**config.mk**
```make
export PLATFORM = asap7
export DESIGN_NAME = send_sched
export DESIGN_NICKNAME = d
export VERILOG_FILES = /design/src/rtl/send_sched.sv
export SDC_FILE = /design/constraint.sdc
export NUM_CORES = 1
export LEC_CHECK = 0
export BUFFER_PORTS_ARGS = -buffer_cell BUFx2_ASAP7_75t_R
export CAP_MARGIN = 20
export CORE_ASPECT_RATIO = 1.5
export CORE_UTILIZATION = 35
export CORNER = BC
export DETAILED_ROUTE_END_ITERATION = 10
export SLEW_MARGIN = 30
export SYNTH_ARGS = -nofsm -noshare
export SYNTH_HDL_FRONTEND = slang
export SYNTH_SLANG_ARGS = --single-unit
```
**constraint.sdc**
```tcl
# times in ps, capacitances in fF
create_clock -name clk -period 545 [get_ports clk]
set_input_delay 109 -clock clk [delete_from_list [all_inputs] [get_ports clk]]
set_output_delay 109 -clock clk [all_outputs]
set_load 1 [all_outputs]
```
**src/rtl/send_sched.sv**
```systemverilog
// Destination walker for the four-node packet sender: injects N packets from
// each of the other three nodes into every destination, counting sender strobes.
module send_sched #(
  parameter int unsigned PKTS_W    = 8,
  parameter int unsigned DRAIN_CYC = 4,
  parameter int unsigned TIMEOUT   = 1024
) (
  input  logic              clk,
  input  logic              reset,
  input  logic              start,
  input  logic [PKTS_W-1:0] pkt_num,
  input  logic [3:0]        pesi,
  output logic [3:0]        send_en,
  output logic [1:0]        curr_node,
  output logic              busy,
  output logic              done,
  output logic              err,
  output logic [PKTS_W+3:0] tx_total
);

  localparam int unsigned TOT_W   = PKTS_W + 4;
  localparam int unsigned SUM_W   = PKTS_W + 1;
  localparam int unsigned STALL_W = $clog2(TIMEOUT + 1);
  localparam int unsigned DRAIN_W = $clog2(DRAIN_CYC + 1);

  typedef enum logic [1:0] {S_IDLE, S_RUN, S_DRAIN, S_DONE} state_t;

  state_t             state;
  state_t             state_nxt;
  logic [PKTS_W-1:0]  n_q;
  logic [PKTS_W-1:0]  cnt [4];
  logic [STALL_W-1:0] stall;
  logic [DRAIN_W-1:0] drain;
  logic               armed_q;

  logic               start_ok;
  logic               phase_full;
  logic               stall_out;
  logic               drain_last;
  logic               stray;
  logic [3:0]         cnt_hit;
  logic [1:0]         hit_sum;

  // Event decode shared by the FSM and the datapath
  always_comb begin
    start_ok   = start && (pkt_num != '0) && ((state == S_IDLE) || (state == S_DONE));
    cnt_hit    = '0;
    phase_full = (state == S_RUN);
    for (int i = 0; i < 4; i++) begin
      if (2'(i) != curr_node) begin
        cnt_hit[i] = (state == S_RUN) && pesi[i];
        if ((SUM_W'(cnt[i]) + SUM_W'(cnt_hit[i])) != SUM_W'(n_q)) phase_full = 1'b0;
      end
    end
    hit_sum    = 2'(cnt_hit[0]) + 2'(cnt_hit[1]) + 2'(cnt_hit[2]) + 2'(cnt_hit[3]);
    stray      = (state == S_RUN) ? pesi[curr_node] : (pesi != '0);
    stall_out  = (state == S_RUN) && (pesi == '0) && (stall == STALL_W'(TIMEOUT - 1));
    drain_last = (drain == DRAIN_W'(DRAIN_CYC - 1));
  end

  always_ff @(posedge clk or negedge reset) begin
    if (!reset) state <= S_IDLE;
    else        state <= state_nxt;
  end

  always_comb begin
    state_nxt = state;
    case (state)
      S_IDLE, S_DONE: if (start_ok) state_nxt = S_RUN;
      S_RUN: begin
        if (phase_full)     state_nxt = S_DRAIN;
        else if (stall_out) state_nxt = S_DONE;
      end
      S_DRAIN: if (drain_last) state_nxt = (curr_node == 2'd3) ? S_DONE : S_RUN;
      default: state_nxt = S_IDLE;
    endcase
  end

  // Enables look one strobe ahead since pesi lags send_en by a cycle
  always_comb begin
    send_en = '0;
    busy    = (state == S_RUN) || (state == S_DRAIN);
    done    = (state == S_DONE);
    if (state == S_RUN) begin
      for (int i = 0; i < 4; i++) begin
        send_en[i] = (2'(i) != curr_node) &&
                     ((SUM_W'(cnt[i]) + SUM_W'(pesi[i])) < SUM_W'(n_q));
      end
    end
  end

  always_ff @(posedge clk or negedge reset) begin
    if (!reset) begin
      n_q       <= '0;
      for (int i = 0; i < 4; i++) cnt[i] <= '0;
      stall     <= '0;
      drain     <= '0;
      armed_q   <= 1'b0;
      curr_node <= '0;
      err       <= 1'b0;
      tx_total  <= '0;
    end else begin
      armed_q <= 1'b1;
      // The sender can echo one stale strobe right after reset release
      if (armed_q && stray) err <= 1'b1;
      case (state)
        S_IDLE, S_DONE: begin
          if (start_ok) begin
            n_q       <= pkt_num;
            for (int i = 0; i < 4; i++) cnt[i] <= '0;
            stall     <= '0;
            curr_node <= '0;
            err       <= 1'b0;
            tx_total  <= '0;
          end
        end
        S_RUN: begin
          for (int i = 0; i < 4; i++) begin
            if (cnt_hit[i]) cnt[i] <= cnt[i] + PKTS_W'(1);
          end
          tx_total <= tx_total + TOT_W'(hit_sum);
          if (cnt_hit != '0)   stall <= '0;
          else if (pesi == '0) stall <= stall + STALL_W'(1);
          if (phase_full) drain <= '0;
          if (stall_out)  err   <= 1'b1;
        end
        S_DRAIN: begin
          drain <= drain + DRAIN_W'(1);
          if (drain_last && (curr_node != 2'd3)) begin
            curr_node <= curr_node + 2'd1;
            for (int i = 0; i < 4; i++) cnt[i] <= '0;
            stall     <= '0;
          end
        end
        default: ;
      endcase
    end
  end

endmodule
```
Word-level counts from Yosys, hierarchy flattened. Cells that the tools add are included. W data, S select, Z words.

$add $sub $neg: 19. $lt $le $gt $ge: 5. Equal/unequal tests: 24. Mux-type cells: 45. Reduce and logical (&&, ||, !) cells: 36.

Operators with widths (count): $pmux W32 S3 (1); $add A8 B1 Y9 (8); $mux W32 (2); $mux W11 (4); $lt A9 B8 Y1 (4); $ne A9 B8 Y1 (4); $pmux W11 S3 (1); $add A8 B1 Y8 const B (4); $mux W8 (4); $pmux W12 S2 (1); $reduce_and A3 Y1 (7); $mux W1 (17); $ne A2 B2 Y1 const B (8); $logic_and A1 B1 Y1 (14); $mux W2 (7); $add A12 B2 Y12 (1); $mux W12 (1); $add A11 B1 Y11 const B (1); $eq A11 B10 Y1 const B (1); $reduce_bool A2 Y1 (4); $reduce_bool A4 Y1 (2); $reduce_bool A8 Y1 (1); $eq A2 B2 Y1 const B (3); $pmux W2 S3 (1); other kinds (23) (28).

Bits in registers: 72. Input bits: 15. Output and inout bits: 21. Logic and storage cells: 141.

Logic depth before layout (Yosys ltp).
Depth after elaboration: 14. Mapped depth: 18. Depth with buffers taken out: 16.

Worst setup path after synthesis. Ideal clock, no wire load.

Path type: input -> register. Start: input pesi[0]. End: register tx_total[11]. Library setup time: 15.0 ps. Arrival time: 529.3 ps. Required time: 530.0 ps. Path slack: 0.7 ps. Stages on the path: 18. Path buffers: 2. Path through: BUFx2 > INVx2 > OR3x1 > BUFx3 > AO21x1 > INVx1 > FAx1 > XNOR2x2 > OR2x2 > FAx1 > INVx1 > OR4x1 > OR3x1 > OR2x2 > OR4x1 > OR2x2 > XNOR2x2 > NOR2x1.

Word-level cells in the longest chain between the ends: 7.

Ends and longest elaborated chain: start: declaration (RTL line 12) `input logic [3:0] pesi,`; $logic_and A1 B1 Y1 (RTL line 51) `cnt_hit[i] = (state == S_RUN) && pesi[i];`; $mux W1 (RTL line 50) `if (2'(i) != curr_node) begin`; $add A1 B1 Y2 (RTL line 55) `hit_sum = 2'(cnt_hit[0]) + 2'(cnt_hit[1]) + 2'(cnt_hit[2]) + 2'(cnt_hit[3]);`; $add A2 B1 Y2 (2 in series) (RTL line 55); $add A12 B2 Y12 (RTL line 121) `tx_total <= tx_total + TOT_W'(hit_sum);`; $pmux W12 S2 (RTL line 106) `case (state)`; end signal: assignment (RTL line 121); end: declaration (RTL line 18) `output logic [PKTS_W+3:0] tx_total`.

Every way passes these cells. A chain may end at the register's enable or synchronous reset.

Final worst setup path.
Start: register state[0]. End: register tx_total[11].

Word-level cells in the longest chain between the ends: 8. Elaborated cells between the ends (all ways): 22. Classes of those cells: add/sub (4); eq/ne (3); mux (5); reduce/logical (10).

Ends and longest elaborated chain: start: declaration (RTL line 28) `state_t state;`; start signal: assignment (RTL line 63) `else state <= state_nxt;`; $eq A2 B1 Y1 (RTL line 51, 106); $logic_and A1 B1 Y1 (RTL line 51); $mux W1 (RTL line 50); $add A1 B1 Y2 (RTL line 55); $add A2 B1 Y2 (2 in series) (RTL line 55); $add A12 B2 Y12 (RTL line 121); $pmux W12 S2 (RTL line 106).

Parallel ways exist; a longest one is shown, timed or not.

==> reports/metrics.csv <==
metric,value,unit
status,finished clean,
peakVddDrop,2.01,mV
hpwlAfterDp,1.59,mm
grt_pass1_vias,6552,
cts_root_buf,BUFx4,
slew_violations,0,
register_area,27.3,um^2
slowest_delay,48,ps
rows,74,
crit_type,flop to flop,
path_clk_slew,20,ps
r2r_setup_slack,55,ps
drive_gt1_share,32.6,%
cts_setup_buffers,0,
multi_input_area,59.3,um^2
path_cells,"INVx1, AND3x1, NAND2x1, INVx1, FAx1, XNOR2x2, OR2x2, FAx1, INVx1, OR4x1, OR3x1, OR2x2, OR4x1, OR2x2, XNOR2x2, NOR2x1",
worst_path_max_delay_cell,FAx1,
drv_cap,0,
num_vias,7061,
period_share,90.0,%
synth_most_common_cell,DFFASRHQNx1,
fin_skew,3.72,ps
grt_max_degree,40,
finalSetupViolCount,0,
diodes,0,
dieArea,340,um^2
io_pins,36,
finalPower,1.16,mW
hold_violations,0,
setup_tns,0,ps
synthArstFlopShare,100,%
grt_usage,7.75,%
drtPass1Iterations,4,
synth_area,94.3,um^2
cts.sinks,72,
yosysTopAreaCellShare,28.9,%
clk_path_buf_depth,2,
leakage,56.6,nW
yosysSeqAreaShare,28.9,%
synthTopCellsByCount,"DFFASRHQNx1 (72), AO21x1 (65), INVx1 (63)",
min_period,490,ps
synth_cells,738,
fp.dieH,22.1,um
antenna_left,0,
cts_resized,0,
avgSynthCellArea,0.128,um^2
routed_via_density,7.32,
core,266,um^2
cts_inserted_buffers,9,
die_x,15.4,um
grt_pass1_wl,3.37,mm
required,581,ps
ys_seq_elements,72,
place.gp.congestion,0.566,
cp.arrival,526,ps
r2r-end,tx_total[11],
slew_headroom,55.0,%
whs_endpoint,stall[1],
cp-start-kind,flop,
p_per_area,11300,nW/um^2
wl_per_cell,2.25,um
holdPathStages,1,
cts_hold_buf,0,
tightest_slew,144,ps
rsz0062_at_grt,no,
worstPathMaxFanout,12,
synth_top_cell_by_area,DFFASRHQNx1,
nFillCells,1371,
grt_remaining_overflow,0,
drt_iter0_markers,110,
rr_worst_depth,16,
synthTopCellsByArea,"DFFASRHQNx1 (29%), XNOR2x2 (7.8%), AO21x1 (6.0%)",
ys.warnings.count,1,
end_kind,flop,
fmax,2040,MHz
h-tree-depth,3,
design_area,102,um^2
routed_wl,2.17,mm
min-delay-start,stall[1],
setup_ws,54.7,ps
nets,828,
port_buffers,35,
dpl_cell_area,101,um^2
hp-class,flop to flop,
yosysUniqueCellTypes,45,
r2r_start,state[0],
start_util,35.4,%
drcViolationCount,0,
pre_cts_ws,16.6,ps
clock_latency,50,ps
cts_tree,built,
area_delta_synth_final,8.49,%
synthFlopType,DFFASRHQNx1,
==> cells by family (layout without fill, tap and decap cells) <==
| logic type | after synthesis | count (layout) | share of synthesized area [%] |
|---|---|---|---|
| flops | 72 | 72 | 28.9 |
| compound gates | 206 | 206 | 24.1 |
| simple gates | 258 | 258 | 25.5 |
| xor+xnor | 66 | 66 | 11.3 |
| other cells | 1 | 73 | 0.0464 |
| buf+inv | 122 | 128 | 8.15 |
| fa+ha+maj | 13 | 13 | 1.96 |
==> layout by cell type (no fill, tap or decap), types with 10 or more instances in the layout <==
master / netlist / final
TIEHIx1: 1 / 73
DFFASRHQNx1: 72 / 72
AO21x1: 65 / 65
INVx1: 63 / 63
XNOR2x2: 46 / 46
OA21x2: 46 / 46
NAND2x1: 44 / 44
OR3x1: 41 / 41
BUFx2: 45 / 36
OAI21x1: 35 / 35
AND3x1: 33 / 33
NOR2x1: 31 / 31
AND2x2: 28 / 28
OR4x1: 26 / 26
OR2x2: 20 / 20
XOR2x2: 18 / 18
OA211x2: 16 / 16
AND4x1: 15 / 15
BUFx3: 3 / 13
MAJx2: 11 / 11
AO32x1: 10 / 10
==> registers in the layout, indices dropped and copies added, names as in the netlist <==
register / flops
cnt: 32
tx_total: 12
stall: 11
n_q: 8
drain: 3
curr_node: 2
state: 2
armed_q: 1
err: 1
==> routing by layer <==
layer	routed length, um	part of all wire [%]	track usage (%)	vias to the layer above
M1	-	-	-	2645
M2	797	37	15.8	4077
M3	1190	55	17.5	314
M4	141	6.5	2.08	25
M5	46	2.1	1.88	0
M6	0	0	0	0
M7	0	0	0	-
==> how the worst max path moves through the flow <==
stage                     startpoint      endpoint  slack, ps  depth (start not counted)
after CTS                   state[0]  tx_total[11]         61                         16
after global placement       pesi[1]  tx_total[11]         22                         16
after global routing        state[0]  tx_total[11]         43                         16
final                       state[0]  tx_total[11]         55                         16
after floorplan              pesi[0]  tx_total[11]        0.7                         18
after detailed placement     pesi[1]  tx_total[11]         17                         16
==> area by class of cell <==
class	count	area share (%)
multi-input cells	543	57.9
flip-flops and latches	72	26.7
well taps	148	4.22
repair buffers	48	3.61
tie cells	73	3.12
inverters	64	2.75
clock buffers	10	0.969
clock inverters	6	0.713
==> through the flow <==
step	hold slack [ps]	utilization [%]	instances
CTS	45.6	38.4	964
global placement	44.9	37.7	948
detailed placement	45.5	37.7	948
global route	46.9	38.4	964
floorplan	42.5	-	810
finish	45.2	38.4	964
==> worst max-delay path: cells and delay by family, from the launching register on <==
kind	cells	cell delay [ps]
AND/OR/NAND/NOR	9	221
buffers and inverters	3	78
adder cells (fa/ha/maj)	2	74
XOR/XNOR	2	53
flip-flops	1	45
==> power breakdown <==
part | total (mW) | internal, mW | leakage, nW | switching (mW)
Clock | 0.131 | 0.0489 | 1.12 | 0.0824
Combinational | 0.695 | 0.399 | 47.8 | 0.297
Sequential | 0.332 | 0.209 | 7.67 | 0.124
Note: power is estimated with default switching activity, not from simulation.
